**config.mk**
```make
export PLATFORM = asap7
export DESIGN_NAME = double_sign_div_flat
export DESIGN_NICKNAME = d
export VERILOG_FILES = /design/src/rtl/fft_fixed_pkg.sv /design/src/rtl/double_sign_div_if.sv /design/src/rtl/fx_sign_mag.sv /design/src/rtl/double_sign_div.sv /design/src/flat_wrapper.sv
export SDC_FILE = /design/constraint.sdc
export NUM_CORES = 1
export LEC_CHECK = 0
export ABC_AREA = 1
export BUFFER_PORTS_ARGS = -buffer_cell BUFx2_ASAP7_75t_R
export CAP_MARGIN = 20
export CORE_MARGIN = 1
export CORE_UTILIZATION = 30
export CORNER = TC
export CTS_CLUSTER_SIZE = 8
export DETAILED_ROUTE_END_ITERATION = 10
export GPL_ROUTABILITY_DRIVEN = 0
export PLACE_DENSITY = 0.59
export SLEW_MARGIN = 10
export SYNTH_ARGS = -nofsm -noshare
export SYNTH_HDL_FRONTEND = slang
export SYNTH_HIERARCHICAL = 1
export SYNTH_MINIMUM_KEEP_SIZE = 0
export SYNTH_SLANG_ARGS = --single-unit
export TNS_END_PERCENT = 30
```
**constraint.sdc**
```tcl
# times in ps, capacitances in fF
create_clock -name clk -period 710 [get_ports clk]
set_input_delay 177.5 -clock clk [delete_from_list [all_inputs] [get_ports clk]]
set_output_delay 177.5 -clock clk [all_outputs]
set_load 3 [all_outputs]
```
**src/rtl/fft_fixed_pkg.sv**
```systemverilog
// ============================================================================
// Package : fft_fixed_pkg
// Brief   : Shared Q18.18 fixed-point word format and FSM encoding for the
//           FFT arithmetic blocks (divider and butterfly multiplier).
// Rev     : 1.0 - initial release
// ============================================================================
`default_nettype none

package fft_fixed_pkg;

    localparam int WORD_SIZE = 37;
    localparam int HALF_SIZE = 18;
    localparam int ITER      = WORD_SIZE - 1 + HALF_SIZE;
    localparam int CNT_W     = 6;

    localparam logic [WORD_SIZE-1:0] FX_MAX_POS = {1'b0, {(WORD_SIZE-1){1'b1}}};

    typedef enum logic [1:0] {
        IDLE = 2'd0,
        CALC = 2'd1,
        DONE = 2'd2
    } state_t;

endpackage

`default_nettype wire

```
**src/rtl/double_sign_div_if.sv**
```systemverilog
// ============================================================================
// Interface : double_sign_div_if
// Brief     : Operand/result valid-ready bus of the fixed-point divider.
// Rev       : 1.0 - initial release
// ============================================================================
`default_nettype none

interface double_sign_div_if;
    import fft_fixed_pkg::*;

    logic                 in_valid;
    logic                 in_ready;
    logic [WORD_SIZE-1:0] A;
    logic [WORD_SIZE-1:0] B;
    logic                 out_valid;
    logic                 out_ready;
    logic [WORD_SIZE-1:0] C;
    logic                 div_zero;
    logic                 overflow;

    modport master (
        output in_valid, A, B, out_ready,
        input  in_ready, out_valid, C, div_zero, overflow
    );

    modport slave (
        input  in_valid, A, B, out_ready,
        output in_ready, out_valid, C, div_zero, overflow
    );

endinterface

`default_nettype wire

```
**src/rtl/fx_sign_mag.sv**
```systemverilog
// ============================================================================
// Module : fx_sign_mag
// Brief  : Two's complement <-> sign/magnitude conversion by conditional
//          negation; the full word width keeps -2^(W-1) exact as a magnitude.
// Rev    : 1.0 - initial release
// ============================================================================
`default_nettype none

module fx_sign_mag
    import fft_fixed_pkg::*;
(
    input  logic                 neg,
    input  logic [WORD_SIZE-1:0] value_in,
    output logic [WORD_SIZE-1:0] value_out
);

    assign value_out = neg ? -value_in : value_in;

endmodule

`default_nettype wire

```
**src/rtl/double_sign_div.sv**
```systemverilog
// ============================================================================
// Module : double_sign_div
// Brief  : Iterative restoring signed Q18.18 divider, one quotient bit per
//          clock, with divide-by-zero and overflow saturation.
// Rev    : 1.0 - initial release
// ============================================================================
`default_nettype none

module double_sign_div
    import fft_fixed_pkg::*;
(
    input  logic             clk,
    input  logic             rst,
    double_sign_div_if.slave bus
);

    state_t               r_state;
    state_t               w_state_next;

    logic                 r_sign_q;
    logic [WORD_SIZE-1:0] r_mag_b;
    logic [ITER:0]        r_num;
    logic [WORD_SIZE-1:0] r_rem;
    logic [ITER-1:0]      r_quot;
    logic [CNT_W-1:0]     r_cnt;
    logic [WORD_SIZE-1:0] r_c;
    logic                 r_div_zero;
    logic                 r_overflow;

    logic [WORD_SIZE-1:0] w_mag_a;
    logic [WORD_SIZE-1:0] w_mag_b;
    logic                 w_accept;
    logic                 w_b_zero;
    logic                 w_last;
    logic [WORD_SIZE:0]   w_rem_shift;
    logic                 w_ge;
    logic [WORD_SIZE-1:0] w_rem_diff;
    logic [ITER:0]        w_quot_fin;
    logic                 w_ovf;
    logic                 w_res_neg;
    logic [WORD_SIZE-1:0] w_res_mag;
    logic [WORD_SIZE-1:0] w_res_c;

    fx_sign_mag u_mag_a (
        .neg       (bus.A[WORD_SIZE-1]),
        .value_in  (bus.A),
        .value_out (w_mag_a)
    );

    fx_sign_mag u_mag_b (
        .neg       (bus.B[WORD_SIZE-1]),
        .value_in  (bus.B),
        .value_out (w_mag_b)
    );

    assign w_accept = bus.in_valid && (r_state == IDLE);
    assign w_b_zero = (bus.B == '0);
    assign w_last   = (r_cnt == '0);

    // Restoring step; remainder stays below magB, so the low WORD_SIZE bits
    // of the difference are exact.
    assign w_rem_shift = {r_rem, r_num[ITER]};
    assign w_ge        = (w_rem_shift >= {1'b0, r_mag_b});
    assign w_rem_diff  = w_rem_shift[WORD_SIZE-1:0] - r_mag_b;
    assign w_quot_fin  = {r_quot, w_ge};
    assign w_ovf       = |w_quot_fin[ITER:WORD_SIZE-1];

    // In IDLE the result path serves the divide-by-zero case directly.
    always_comb begin
        w_res_neg = r_sign_q;
        w_res_mag = w_ovf ? FX_MAX_POS : {1'b0, w_quot_fin[WORD_SIZE-2:0]};
        if (r_state == IDLE) begin
            w_res_neg = bus.A[WORD_SIZE-1];
            w_res_mag = FX_MAX_POS;
        end
    end

    fx_sign_mag u_result (
        .neg       (w_res_neg),
        .value_in  (w_res_mag),
        .value_out (w_res_c)
    );

    always_ff @(posedge clk or posedge rst) begin
        if (rst) begin
            r_state <= IDLE;
        end else begin
            r_state <= w_state_next;
        end
    end

    always_comb begin
        w_state_next = r_state;
        case (r_state)
            IDLE: begin
                if (bus.in_valid) begin
                    w_state_next = w_b_zero ? DONE : CALC;
                end
            end
            CALC: begin
                if (w_last) begin
                    w_state_next = DONE;
                end
            end
            DONE: begin
                if (bus.out_ready) begin
                    w_state_next = IDLE;
                end
            end
            default: w_state_next = IDLE;
        endcase
    end

    always_comb begin
        bus.in_ready  = (r_state == IDLE);
        bus.out_valid = (r_state == DONE);
        bus.C         = r_c;
        bus.div_zero  = r_div_zero;
        bus.overflow  = r_overflow;
    end

    always_ff @(posedge clk or posedge rst) begin
        if (rst) begin
            r_sign_q   <= 1'b0;
            r_mag_b    <= '0;
            r_num      <= '0;
            r_rem      <= '0;
            r_quot     <= '0;
            r_cnt      <= '0;
            r_c        <= '0;
            r_div_zero <= 1'b0;
            r_overflow <= 1'b0;
        end else if (w_accept) begin
            r_sign_q   <= bus.A[WORD_SIZE-1] ^ bus.B[WORD_SIZE-1];
            r_mag_b    <= w_mag_b;
            r_num      <= {w_mag_a, {HALF_SIZE{1'b0}}};
            r_rem      <= '0;
            r_quot     <= '0;
            r_cnt      <= CNT_W'(ITER);
            r_div_zero <= w_b_zero;
            r_overflow <= 1'b0;
            if (w_b_zero) begin
                r_c <= w_res_c;
            end
        end else if (r_state == CALC) begin
            r_rem  <= w_ge ? w_rem_diff : w_rem_shift[WORD_SIZE-1:0];
            r_num  <= {r_num[ITER-1:0], 1'b0};
            r_quot <= w_quot_fin[ITER-1:0];
            r_cnt  <= r_cnt - CNT_W'(1);
            if (w_last) begin
                r_c        <= w_res_c;
                r_overflow <= w_ovf;
            end
        end
    end

endmodule

`default_nettype wire

```
**src/flat_wrapper.sv**
```systemverilog
// flat-port wrapper written by rule: the top's interface ports become plain ports
module double_sign_div_flat import fft_fixed_pkg::*;
  (clk, rst, bus_in_valid, bus_A, bus_B, bus_out_ready, bus_in_ready, bus_out_valid, bus_C, bus_div_zero, bus_overflow);
  double_sign_div_if bus_i ();
  input  logic clk;
  input  logic rst;
  input wire logic [$bits(bus_i.in_valid)-1:0] bus_in_valid;
  input wire logic [$bits(bus_i.A)-1:0] bus_A;
  input wire logic [$bits(bus_i.B)-1:0] bus_B;
  input wire logic [$bits(bus_i.out_ready)-1:0] bus_out_ready;
  output wire logic [$bits(bus_i.in_ready)-1:0] bus_in_ready;
  output wire logic [$bits(bus_i.out_valid)-1:0] bus_out_valid;
  output wire logic [$bits(bus_i.C)-1:0] bus_C;
  output wire logic [$bits(bus_i.div_zero)-1:0] bus_div_zero;
  output wire logic [$bits(bus_i.overflow)-1:0] bus_overflow;
  assign bus_i.in_valid = bus_in_valid;
  assign bus_i.A = bus_A;
  assign bus_i.B = bus_B;
  assign bus_i.out_ready = bus_out_ready;
  assign bus_in_ready = bus_i.in_ready;
  assign bus_out_valid = bus_i.out_valid;
  assign bus_C = bus_i.C;
  assign bus_div_zero = bus_i.div_zero;
  assign bus_overflow = bus_i.overflow;
  double_sign_div u_core (.clk(clk), .rst(rst), .bus(bus_i));
endmodule
```
==> After elaboration in Yosys (flattened, before gate mapping) <==
Index checks and enable logic that the tools add are counted.
{ "classes": {"add_sub_neg": 5, "order_cmp": 1, "eq_ne": 6, "n_mux": 27, "bitwise": 1, "reduce_logical": 10} }
{ "op_table": {"columns": ["op", "count"], "rows": [
  ["2-to-1 mux 37 bit", 11],
  ["negation 37 bit", 3],
  ["2-to-1 mux 55 bit", 2],
  ["2-to-1 mux 54 bit", 2],
  [">= comparator 38 x 37 -> 1 bit", 1],
  ["logical NOT 37 bit", 1],
  ["subtractor 37 bit", 1],
  ["2-to-1 mux 36 bit", 1],
  ["OR reduction 19 bit", 1],
  ["2-to-1 mux 6 bit", 2],
  ["2-to-1 mux 2 bit", 4],
  ["logical NOT 6 bit", 1],
  ["inequality test 2 bit, second input constant", 3],
  ["one-hot mux 2 bit (3 select lines)", 1],
  ["AND reduction 3 bit", 2],
  ["subtractor 6 x 1 -> 6 bit, second input constant", 1],
  ["2-to-1 mux 1 bit", 4],
  ["nonzero test 2 bit", 2],
  ["== test 2 x 1 -> 1 bit, second input constant", 1],
  ["== test 2 bit, second input constant", 1],
  ["logical NOT 2 bit", 1],
  ["inequality test 2 x 1 -> 1 bit, second input constant", 1],
  ["AND reduction 2 bit", 1],
  ["logical AND 1 bit", 1],
  ["XOR 1 bit", 1]
]} }
{ "word_totals": {"reg_bits": 231, "input_bits": 78, "out_inout_bits": 41} }

==> Longest topological paths before layout <==
Gate-level depths: netlist of run 1.
{ "depth": {"ltp_word": 8, "ltp_mapped": 21} }

==> By module <==
Netlist of run 1, hierarchy kept.
{ "modules_own_cells": {"columns": ["module", "instances", "cells_each", "area_per_inst_um2", "seq_area_each_um2"], "rows": [
  ["double_sign_div", 1, 1474, 196.480, 80.744],
  ["fx_sign_mag", 3, 220, 23.138, 0.000]
]} }

==> Worst setup path after synthesis of run 1 <==
No wires, ideal clock.
{ "synth_path": {"kind": "reg2reg", "start": "register u_core.r_num[54]", "end": "register u_core.r_c[36] (netlist: u_core/bus.C[36])", "setup_ps": 18.8, "t_arrival_ps": 517.0, "required_time_ps": 691.2, "setup_slack_ps": 174.2, "path_stages_with_launch": 20, "synth_period_minus_slack_ps": 535.8, "path_cell_list": "DFFASRHQNx1 -> INVx1 -> NOR2x1 -> INVx1 -> FAx1 -> NOR2x1 -> NAND3x1 -> NAND2x1 -> NAND3x2 -> NAND2x2 -> INVx3 -> BUFx6f -> NAND2x1 -> NOR2x2 -> NAND2x2 -> OAI21x1 -> NAND3x1 -> NOR3x1 -> NOR2x2 -> OA21x2"} }
{ "synth_via": {"elab_chain_len": 8, "word_cells_on_any_way": 9, "cone_classes": "add/sub: 1; order compare: 1; mux: 7"} }
{ "synth_rtl": {"columns": ["item", "line", "source"], "rows": [
  ["from (decl)", "double_sign_div.sv:22", "logic [ITER:0] r_num;"],
  ["from (signal assigned)", "double_sign_div.sv:136", "r_num <= {w_mag_a, {HALF_SIZE{1'b0}}};"],
  ["from (signal assigned)", "double_sign_div.sv:147", "r_num <= {r_num[ITER-1:0], 1'b0};"],
  [">= comparator 38 x 37 -> 1 bit (*)", "double_sign_div.sv:63", "assign w_ge = (w_rem_shift >= {1'b0, r_mag_b});"],
  ["2-to-1 mux 36 bit (*)", "double_sign_div.sv:71", "w_res_mag = w_ovf ? FX_MAX_POS : {1'b0, w_quot_fin[WORD_SIZE-2:0]};"],
  ["2-to-1 mux 37 bit (*)", "double_sign_div.sv:72", "if (r_state == IDLE) begin"],
  ["net u_core.w_res_mag[0]", "double_sign_div.sv:41", "logic [WORD_SIZE-1:0] w_res_mag;"],
  ["negation 37 bit (*)", "fx_sign_mag.sv:17", "assign value_out = neg ? -value_in : value_in;"],
  ["2-to-1 mux 37 bit (*)", "fx_sign_mag.sv:17", null],
  ["net u_core.w_res_c[36]", "double_sign_div.sv:42", "logic [WORD_SIZE-1:0] w_res_c;"],
  ["2-to-1 mux 37 bit", "double_sign_div.sv:150", "if (w_last) begin"],
  ["2-to-1 mux 37 bit", "double_sign_div.sv:145", "end else if (r_state == CALC) begin"],
  ["2-to-1 mux 37 bit (*)", "double_sign_div.sv:133", "end else if (w_accept) begin"],
  ["to (signal assigned)", "double_sign_div.sv:143", "r_c <= w_res_c;"],
  ["to (signal assigned)", "double_sign_div.sv:151", "r_c <= w_res_c;"],
  ["to (decl)", "double_sign_div.sv:26", "logic [WORD_SIZE-1:0] r_c;"]
]} }
The timed path passes the listed nets; every way through them passes the cells marked *. The select of a mux whose other input is x is not followed.
A chain may end at the register's enable or synchronous reset.

==> Worst setup path after layout of run 1 <==
{ "layout_path": {"start": "register u_core.r_state[1]", "end": "output port bus_out_valid"} }
{ "layout_via": {"elab_chain_len": 1} }
{ "layout_rtl": {"columns": ["item", "line", "source"], "rows": [
  ["from (decl)", "double_sign_div.sv:17", "state_t r_state;"],
  ["from (signal assigned)", "double_sign_div.sv:88", "r_state <= w_state_next;"],
  ["== test 2 bit", "double_sign_div.sv:116", "bus.out_valid = (r_state == DONE);"],
  ["to (decl)", "flat_wrapper.sv:12", "output wire logic [$bits(bus_i.out_valid)-1:0] bus_out_valid;"]
]} }
No other way between the ends.

==> metrics.md, run 1 <==
| Metric | Value |
|---|---|
| Status | complete, no violations |
| DIE AREA | 0.00101 mm^2 |
| Vias in the first global route | 17300 |
| Max-slew violation count | 0 |
| P per Cell Area | 12800 mW/mm^2 |
| WL final | 5.86 mm |
| Clk pin slew, worst setup/hold paths | 11 ps |
| Post-synthesis simple-gate area fraction | 29.6% |
| P_sw | 1820 uW |
| Number of fill cells | 4240 |
| I/O pin count | 119 |
| Max-cap violation count | 0 |
| Setup Buffers After CTS | 0 |
| Fmax | 1750 MHz |
| CTS buffer count | 30 |
| 1st-pass router iterations | 5 |
| CP Capture Type | output port |
| Placed cell area | 286 um^2 |
| Adder-cell share of the synthesized area | 0.0768% |
| DRC viols | 0 |
| Leading post-synthesis cells by cell area | DFFASRHQNx1 (30%), NAND2x1 (8.9%), NOR2x1 (8.1%) |
| H-tree depth | 1 |
| Core Area | 874 um^2 |
| Num rows | 109 |
| Post-DRT Antenna Nets | 0 |
| Root Driver | BUFx8 |
| Clock power frac | 11.6% |
| CTS max path bufs | 3 |
| # diodes | 0 |
| Synth Area per Inst | 0.125 um^2 |
| Fin area | 296 um^2 |
| # setup viols final | 0 |
| CTS tree | done |
| Die width | 31.8 um |
| First-pass GRT wire length | 9.27 mm |
| Post-synthesis compound-gate area fraction | 22.2% |
| Syn. warnings | 36 |
| Seq pwr share | 19.5% |
| Combinational share of power | 68.8% |
| Die Y | 31.8 um |
| Total grt overflow | 0 |
| Fin crit period | 572 ps |
| Worst-case clock skew | 10.9 ps |
| Net Sw Frac | 48.2% |
| Final Cycle Share | 80.6% |
| Yosys cell types | 39 |
| Largest net degree at the start of global routing | 117 |
| Synthesized cell area | 266 um^2 |
| NumNets Final | 2503 |
| P&R area growth vs syn | 11.4% |
| I/O Buffers | 118 |
| Detailed Route Iter0 Violations | 483 |
| Slew margin rel. | 20.0% |
| Worst-Skew Late Latency | 101 ps |
| Peak VDD IR | 4.15 mV |
| Slew @ Worst Pin | 256 ps |
| Leakage power | 0.190 uW |
| Fin. Hold Viols | 0 |
| Setup Slack @ Placement | 158 ps |
| Setup ws final | 138 ps |
| Vias post-DR | 18600 |
| Clock Sinks | 213 |
| CP Launch Type | register |
| CP required | 533 ps |
| Int Pwr | 1960 uW |
| Post-Synthesis Cells | 2134 |
| Non-filler cells, final | 2697 |
| Setup repair after global routing missed its margin | false |
| Dpl cells | 2664 |
| Seq/Total Area, Yosys | 30.4% |
| WP data arrival | 395 ps |
| Yosys top cell by area | DFFASRHQNx1 |
| PostCTS Resize Cnt | 0 |
| Yosys top cell area share | 30.4% |
| Fraction of layout cells with a size suffix above 1 | 20.7% |
| Largest family of logic cells by synthesized area | simple AND/OR/NAND/NOR gates |
| Total GRT Usage | 6.99% |
| Avg WL per Cell | 2.17 um |
| Post-DR vias/cell | 6.89 |
| Post-synthesis xor/xnor area fraction | 9.17% |
| # hold bufs at CTS | 0 |
| Yosys reg bits | 213 |
| Final setup TNS | 0 ps |
| Largest fanout on the critical path | 68 |
| Hold Crit Class | register to register |
| Starting Density | 30.4% |
| Post-DP HPWL | 4.50 mm |
| Crit Path Category | register to output port |
==> stage by stage <==
| stage | total power, uW | utilization (%) | hold slack [ps] |
|---|---|---|---|
| 6_report | 3780 | 33.9 | 59.0 |
| 5_1_grt | 3960 | 33.9 | 61.5 |
| 4_1_cts | 3800 | 33.8 | 58.7 |
| 3_5_place_dp | 3360 | 32.7 | 57.7 |
| 3_3_place_gp | 3340 | 32.7 | 57.7 |
| 2_1_floorplan | 3070 | - | 54.1 |
==> flip-flops by register name, summed over array words and instances (netlist names) <==
register	count
u_core/bus.overflow	1
u_core/bus.C	37
u_core/r_state	2
u_core/r_sign_q	1
u_core/r_quot	54
u_core/r_mag_b	37
u_core/r_num	37
u_core/bus.div_zero	1
u_core/r_rem	37
u_core/r_cnt	6
==> cells by family after synthesis <==
group	Yosys count
compound gates	532
xor+xnor	150
fa+ha+maj	1
buf+inv	431
flops	213
other cells	2
simple gates	805
==> layer usage <==
metal	routed length [um]	global-route usage, %	vias up	share of wire [%]
M7	0	0	-	0
M6	0	0	0	0
M5	129	1.04	0	2.2
M4	410	1.21	119	7.0
M3	2900	14.4	819	49
M2	2420	17.3	10500	41
M1	-	-	7179	-
==> cell type report <==
| cell class | instances | area (um^2) | area share, % |
|---|---|---|---|
| Clock buffer | 31 | 9.39 | 3.17 |
| Clock inverter | 1 | 0.379 | 0.128 |
| Inverter | 343 | 15.3 | 5.16 |
| Multi-Input combinational cell | 1488 | 162 | 54.8 |
| Sequential cell | 213 | 80.7 | 27.3 |
| Tap cell | 273 | 7.96 | 2.69 |
| Tie cell | 215 | 9.40 | 3.18 |
| Timing Repair Buffer | 133 | 10.6 | 3.56 |
==> path summary, 6_finish.rpt <==
check / start / end / slack, ps / depth (start not counted)
setup / recovery: u_core/r_state[1]$_DFFE_PP0P_ / bus_out_valid / 138 / 3
hold / removal: u_core/bus.overflow$_DFFE_PP0P_ / u_core/bus.overflow$_DFFE_PP0P_ / 59 / 1
setup reg to reg: u_core/r_num[54]$_DFFE_PP0P_ / u_core/bus.C[36]$_DFFE_PP0P_ / 153 / 18
hold reg to reg: u_core/bus.overflow$_DFFE_PP0P_ / u_core/bus.overflow$_DFFE_PP0P_ / 59 / 1
max in group asynchronous: rst / u_core/r_mag_b[10]$_DFFE_PP0P_ / 396 / 4
min in group asynchronous: rst / u_core/bus.C[11]$_DFFE_PP0P_ / 104 / 2
==> cell usage after synthesis (all sizes together) <==
cell type and instances:
AND2 98, AND3 57, AND4 5, AND5 1, AO21 129, AO22 3, AO221 36, AO32 53
AOI21 93, AOI211 1, AOI22 2, BUF 88, DFFASRHQN 213, FA 1, INV 343, NAND2 291
NAND3 42, NOR2 268, NOR3 24, OA21 48, OAI21 161, OAI22 6, OR2 3, OR3 8
OR4 8, TIEHI 1, TIELO 1, XNOR2 62, XOR2 88
==> placed cells by master, fill, tap and decap left out, types with 6 or more instances in the layout <==
cell type / count
INVx1: 333
XNOR2x1: 10
OA21x2: 48
AO21x1: 128
OR4x1: 8
XOR2x2: 76
BUFx16f: 27
NOR3x1: 24
NAND2x1: 270
AO32x1: 53
INVx3: 6
XOR2x1: 12
OR3x1: 8
AOI21x1: 93
BUFx2: 118
TIEHIx1: 213
AO221x1: 36
NAND3x2: 7
BUFx3: 9
NOR2x1: 247
AND2x2: 98
OAI21x1: 161
NAND2x2: 21
NOR2x2: 21
OAI22x1: 6
DFFASRHQNx1: 213
XNOR2x2: 52
AND3x1: 57
NAND3x1: 35
==> power by group through the flow <==
stage               Combinational [uW]  Clock [uW]  Sequential [uW]
finish                            2600         439              739
global route                      2750         460              753
CTS                               2620         446              742
detailed placement                2610           0              748
global placement                  2590           0              745
floorplan                         2360           0              711
==> critical path, cell delays in order (launching register included) <==
cell         delay (ps)
DFFASRHQNx1         122
BUFx3                86
NOR2x1               35
BUFx2                33
Power figures use the tool's default switching activity.
==> run 2: changes to the inputs <==
clock period = 480 ps   (was 710 ps; I/O delays follow)
==> run 2 against run 1 <==
Sequential power grew 41%. Highest routed layer is now M6. Non-clock buffer count grew 71. Cell count grew 2.6%. Count of clock-buffer cells in the layout is the same. Combinational power rose by 57%. Final area up 2.1%. Clock power grew 49%. Hold slack got worse by 29 ps. Total power increased by 52%. First-iteration DRC count fell by 13%.
==> metrics.md, run 2 (synthesized netlist as in run 1, its figures left out) <==
| Metric | Value |
|---|---|
| # setup viols final | 0 (unchanged) |
| Number of fill cells | 4252 (+0.28%) |
| Critical Path Slowest Stage Cell | DFFASRHQNx1 |
| Core Area | 874 um^2 (unchanged) |
| Slew @ Worst Pin | 232 ps (-24.4 ps) |
| Fin area | 302 um^2 (+2.1%) |
| WL final | 6.04 mm (+3.1%) |
| Setup ws final | 12.3 ps (-126 ps) |
| NumNets Final | 2574 (+2.8%) |
| Fmax | 2140 MHz |
| Final Cycle Share | 97.4% |
| CP cell instances | XOR2x2 -> NOR2x1 -> NAND2x2 -> NOR2x1 -> AND2x2 -> NAND3x2 -> NAND2x2 -> INVx3 -> NAND2x2 -> NOR2x2 -> NAND2x2 -> OAI21x1 -> NAND2x1 -> NOR2x1 -> NAND3x1 -> NAND2x1 -> OA21x2 |
| Leakage power | 0.199 uW (+4.5%) |
| # diodes | 0 (unchanged) |
| Root Driver | BUFx8 |
| M2 WL | 2.46 mm (+1.6%) |
| Vias in the first global route | 17700 (+2.2%) |
| Total GRT Usage | 7.20% (+0.21 points) |
| CP peak stage delay | 85 ps (-36 ps) |
| Util after Layout | 34.6% (+0.72 points) |
| CP required | 558 ps (+25 ps) |
| Die Y | 31.8 um (unchanged) |
| P per Cell Area | 19100 mW/mm^2 (+49%) |
| CP dominant cell by count | NAND2x2 |
| Seq pwr share | 18.1% (-1.4 points) |
| Clock power frac | 11.3% (-0.3 points) |
| Commonest cells after routing, fill and taps aside | INVx1 (332), NAND2x1 (269), NOR2x1 (247) |
| Status | complete, no violations |
| P&R area growth vs syn | 13.7% |
| H-tree depth | 1 (unchanged) |
| Max-slew violation count | 0 (unchanged) |
| Post-DR vias/cell | 6.87 (-0.33%) |
| Crit Path Category | register to register |
| Detailed Route Iter0 Violations | 419 (-13%) |
| CTS tree | done |
| Placed cell area | 292 um^2 (+2.0%) |
| Post-DRT Antenna Nets | 0 (unchanged) |
| Starting Density | 30.4% (unchanged) |
| Fin crit period | 468 ps |
| Setup repair after global routing missed its margin | true |
| Combinational share of power | 70.6% (+1.8 points) |
| Biggest register | u_core/r_quot |
| I/O Buffers | 118 (unchanged) |
| # hold bufs at CTS | 0 (unchanged) |
| WP data arrival | 545 ps (+151 ps) |
| Fin. Hold Viols | 0 (unchanged) |
| Dpl cells | 2727 (+2.4%) |
| CP bufs+invs | 1 (-1) |
| Slew margin rel. | 27.6% (+7.6 points) |
| P_sw | 2750 uW (+51%) |
| Worst-case clock skew | 12.4 ps (+1.51 ps) |
| Net Sw Frac | 47.7% (-0.52 points) |
| Setup Slack @ Placement | 7.50 ps (-151 ps) |
| Most common cell after layout, fill and taps aside | INVx1 |
| DIE AREA | 0.00101 mm^2 (unchanged) |
| M4 routed WL | 461 um (+12%) |
| Fraction of layout cells with a size suffix above 1 | 23.0% (+2.3 points) |
| Total grt overflow | 0 (unchanged) |
| Largest net degree at the start of global routing | 117 (unchanged) |
| First-pass GRT wire length | 9.49 mm (+2.5%) |
| CP Launch Type | register |
| Non-filler cells, final | 2768 (+2.6%) |
| Largest fanout on the critical path | 6 (-91%) |
| CP top delay family | simple AND/OR/NAND/NOR gates |
| Die width | 31.8 um (unchanged) |
| Vias post-DR | 19000 (+2.3%) |
| M3 wirelength from detailed routing | 2.97 mm (+2.5%) |
| CTS buffer count | 30 (unchanged) |
| CTS max path bufs | 3 (unchanged) |
| R2r setup slk | 12 ps (-140 ps) |
| Worst-Skew Late Latency | 100 ps (about the same) |
| I/O pin count | 119 (unchanged) |
| Post-DP HPWL | 4.62 mm (+2.5%) |
| Avg WL per Cell | 2.18 um (+0.41%) |
| Num rows | 109 (unchanged) |
| Hold Crit Class | input pin to async pin |
| 1st-pass router iterations | 4 (-1) |
| Max-cap violation count | 0 (unchanged) |
| DRC viols | 0 (unchanged) |
| Clock Sinks | 213 (unchanged) |
| Max reg flops | 54 (unchanged) |
| Peak VDD IR | 7.42 mV (+79%) |
| CP Capture Type | register |
| Int Pwr | 3010 uW (+54%) |
| Clk pin slew, worst setup/hold paths | 12 ps (about the same) |
| WHS | 29.6 ps (-29.4 ps) |
## run 2: worst paths after layout
kind / start / end / cells after the start
setup / recovery: u_core/r_mag_b[9]$_DFFE_PP0P_ / u_core/bus.C[25]$_DFFE_PP0P_ / 17
hold / removal: rst / u_core/r_mag_b[30]$_DFFE_PP0P_ / 2
setup reg to reg: u_core/r_mag_b[9]$_DFFE_PP0P_ / u_core/bus.C[25]$_DFFE_PP0P_ / 17
hold reg to reg: u_core/bus.overflow$_DFFE_PP0P_ / u_core/bus.overflow$_DFFE_PP0P_ / 1
max in group asynchronous: rst / u_core/bus.C[1]$_DFFE_PP0P_ / 3
min in group clk: bus_A[0] / u_core/r_num[18]$_DFFE_PP0P_ / 2
## run 2: stage by stage
stage	power, uW	TNS (ps)
after floorplan	4550	-1276
after global placement	5080	0
after detailed placement	5110	0
after CTS	5780	0
after global routing	6020	-65.6
final	5760	0
## run 2: layer usage
metal,up-vias,part of all wire [%],global-route usage [%]
M1,7318,-,-
M2,10700,41,17.7
M3,833,49,14.8
M4,127,7.6,1.27
M5,2,2.4,1.15
M6,0,0.050,0
M7,-,0,0
## run 2: what timing repair did
action,in CTS,in global routing
setup buffers,4,5
resized for setup,0,2
pin swaps,3,24
setup endpoints to repair,3,29
## run 2: final cells by class
type                       count  area [um^2]  area share, %
inverter                     343         15.3           5.06
timing repair buffer         204         16.8           5.54
clock inverter                 1        0.379          0.125
multi-input combinational   1488          162           53.7
clock buffer                  31         9.39           3.10
sequential                   213         80.7           26.7
tie                          215         9.40           3.11
tap                          273         7.96           2.63
## run 2: power by group through the flow
stage	Sequential (uW)	Combinational [uW]	Clock (uW)
final	1040	4070	652
after global routing	1060	4280	682
after CTS	1040	4080	660
after detailed placement	1050	4050	0
after global placement	1050	4030	0
after floorplan	1050	3500	0
==> run 3: changes to the inputs <==
CORE_UTILIZATION = 40   (was 30)
PLACE_DENSITY = 0.71   (was 0.59)
==> run 3 against run 2 <==
Worst setup slack worse by 7.7 ps. Combinational power about the same. Core utilization up 11 points. Global-route usage up 1.6 points. Register-to-register slack worse by 8 ps. Clock power up 0.8%. First-iteration DRC count down 10%. Highest routed layer unchanged. Hold slack worse by 4.5 ps. Largest power group unchanged.
==> metrics.md, run 3 (synthesized netlist as in run 1, its figures left out) <==
| Metric | Value |
|---|---|
| Critical Path Slowest Stage Cell | DFFASRHQNx1 |
| Slew @ Worst Pin | 221 ps (-11.0 ps) |
| Total grt overflow | 0 (unchanged) |
| Fin. Hold Viols | 0 (unchanged) |
| P per Cell Area | 19100 mW/mm^2 (+0.30%) |
| FF+latch area | 80.7 um^2 (unchanged) |
| P&R area growth vs syn | 14.1% |
| Tot Pwr | 5800 uW (+0.63%) |
| CP peak stage delay | 68 ps (-17 ps) |
| Fmax | 2100 MHz (-1.6%) |
| DIE AREA | 772 um^2 (-24%) |
| 1st-pass router iterations | 5 (+1) |
| CP endpoint | u_core/bus.C[27]$_DFFE_PP0P_ |
| Fraction of layout cells with a size suffix above 1 | 23.9% (+0.87 points) |
| Multi-input logic area | 163 um^2 (+0.11%) |
| Final setup TNS | 0 ps (unchanged) |
| Root Driver | BUFx8 |
| Final Cycle Share | 99.0% (+1.6 points) |
| Num rows | 95 (-13%) |
| Vias post-DR | 19100 (+0.17%) |
| Post-DP HPWL | 4.32 mm (-6.4%) |
| Critical R2R Capture | u_core/bus.C[27]$_DFFE_PP0P_ |
| NumNets Final | 2596 (+0.85%) |
| Number of fill cells | 3215 (-24%) |
| Dpl cells | 2688 (-1.4%) |
| CTS tree | done |
| # hold bufs at CTS | 0 (unchanged) |
| CP Launch Type | register |
| Fin crit period | 475 ps (+7.66 ps) |
| Max reg flops | 54 (unchanged) |
| Peak VDD IR | 6.05 mV (-19%) |
| WL final | 5.64 mm (-6.6%) |
| CP startpoint | u_core/r_rem[8]$_DFFE_PP0P_ |
| I/O Buffers | 118 (unchanged) |
| # diodes | 0 (unchanged) |
| WHS | 25.2 ps (-4.46 ps) |
| WP data arrival | 552 ps (+7 ps) |
| CP bufs+invs | 2 (+1) |
| Status | complete, no violations |
| CP top delay family | simple AND/OR/NAND/NOR gates |
| Max-cap violation count | 0 (unchanged) |
| Largest fanout on the critical path | 5 (-1) |
| Worst-case clock skew | 13.6 ps (+1.12 ps) |
| Die Y | 27.8 um (-13%) |
| Post-DRT Antenna Nets | 0 (unchanged) |
| Detailed Route Iter0 Violations | 377 (-10%) |
| Setup repair after global routing missed its margin | true |
| DRC viols | 0 (unchanged) |
| H-tree depth | 1 (unchanged) |
| First-pass GRT wire length | 8.96 mm (-5.6%) |
| Post-DR vias/cell | 6.92 (+0.64%) |
| Crit Path Category | register to register |
| Most common cell after layout, fill and taps aside | INVx1 |
| Commonest cells after routing, fill and taps aside | INVx1 (330), NAND2x1 (269), NOR2x1 (244) |
| CTS buffer count | 30 (unchanged) |
| Clock Sinks | 213 (unchanged) |
| Worst reg2reg path depth | 17 (unchanged) |
| Total GRT Usage | 8.75% (+1.6 points) |
| Non-filler cells, final | 2755 (-0.47%) |
| R2r setup slk | 5 ps (-8 ps) |
| Vias in the first global route | 17600 (-0.29%) |
| Leakage power | 0.201 uW (+1.4%) |
| Hold Crit Class | input pin to async pin |
| Avg WL per Cell | 2.05 um (-6.2%) |
| # setup viols final | 0 (unchanged) |
| Worst-Skew Late Latency | 104 ps (+3 ps) |
| Clk pin slew, worst setup/hold paths | 11 ps (about the same) |
| Total stage count of the critical path | 17 (unchanged) |
| CP Capture Type | register |
| I/O pin count | 119 (unchanged) |
| Biggest register | u_core/r_quot |
| Max-slew violation count | 0 (unchanged) |
| CTS max path bufs | 3 (unchanged) |
| Largest net degree at the start of global routing | 120 (+2.6%) |
| CP required | 557 ps (about the same) |
| RR Startpoint | u_core/r_rem[8]$_DFFE_PP0P_ |
| CP cell instances | BUFx3 -> XNOR2x1 -> NAND2x1 -> OAI21x1 -> AOI21x1 -> OAI21x1 -> AOI21x1 -> NAND2x2 -> INVx3 -> NAND2x2 -> NOR2x2 -> NAND2x2 -> OAI21x1 -> NAND3x1 -> NOR3x1 -> NOR2x1 -> OA21x2 |
| Starting Density | 40.3% (+9.9 points) |
| Core Area | 659 um^2 (-25%) |
| Die width | 27.8 um (-13%) |
| Slew margin rel. | 31.0% (+3.4 points) |
-- run 3: cell count changes in the layout (fill, tap and decap cells not counted) --
cell,delta
BUFx10,-2
BUFx3,+24
BUFx4,+1
BUFx6f,-1
CKINVDCx11,-1
CKINVDCx20,+1
INVx1,-2
INVx2,+2
INVx5,+1
INVx6,-1
NOR2x1,-3
NOR2x2,+3
-- run 3: per-stage QoR --
stage	instance area, um^2	util [%]	worst slack [ps]
CTS	300	45.5	-1.03
global route	303	46.0	-14.9
global placement	290	44.0	6.88
floorplan	275	-	-55.8
finish	303	46.0	4.68
detailed placement	290	44.0	2.78
-- run 3: where the power goes --
part	total (uW)	switching (uW)	internal [uW]	leakage [uW]
sequential	1050	183	864	0.0366
combinational	4100	2330	1770	0.149
clock	657	238	419	0.0154
total	5800	2750	3050	0.201
-- run 3: worst min-delay path by stage --
stage	startpoint	endpoint	slack, ps	cells after the start
after floorplan	u_core/r_quot[53]$_DFFE_PP0P_	u_core/r_quot[53]$_DFFE_PP0P_	54	1
after global placement	u_core/r_quot[53]$_DFFE_PP0P_	u_core/r_quot[53]$_DFFE_PP0P_	57	1
after detailed placement	u_core/r_quot[53]$_DFFE_PP0P_	u_core/r_quot[53]$_DFFE_PP0P_	56	1
after CTS	rst	u_core/r_rem[30]$_DFFE_PP0P_	20	2
after global routing	rst	u_core/r_rem[30]$_DFFE_PP0P_	23	2
final	rst	u_core/r_rem[30]$_DFFE_PP0P_	25	2
-- run 3: final cells by class --
type	instances	area share (%)
sequential	213	26.6
clock inverter	1	0.183
tie	215	3.10
inverter	343	5.05
multi-input combinational	1488	53.6
timing repair buffer	226	6.07
tap	238	2.29
clock buffer	31	3.09
-- run 3: repair_timing --
item,4_1_cts,5_1_grt
endpoints found under the setup margin,5,27
pin swaps,3,33
gates resized for setup,0,8
setup buffers,0,35
-- run 3: routing by layer --
metal,vias up,wire length (um),GRT usage [%]
M7,-,0,0
M6,0,1,0
M5,2,132,1.56
M4,121,546,1.53
M3,970,2880,18.5
M2,10600,2080,20.8
M1,7362,-,-
-- run 3: worst register-to-register path, stage delays in order (launching register included) --
cell and delay [ps]:
DFFASRHQNx1 68, BUFx3 28, XNOR2x1 25, NAND2x1 18
OAI21x1 21, AOI21x1 21, OAI21x1 22, AOI21x1 21
NAND2x2 20, INVx3 12, NAND2x2 15, NOR2x2 23
NAND2x2 22, OAI21x1 27, NAND3x1 47, NOR3x1 27
NOR2x1 13, OA21x2 22
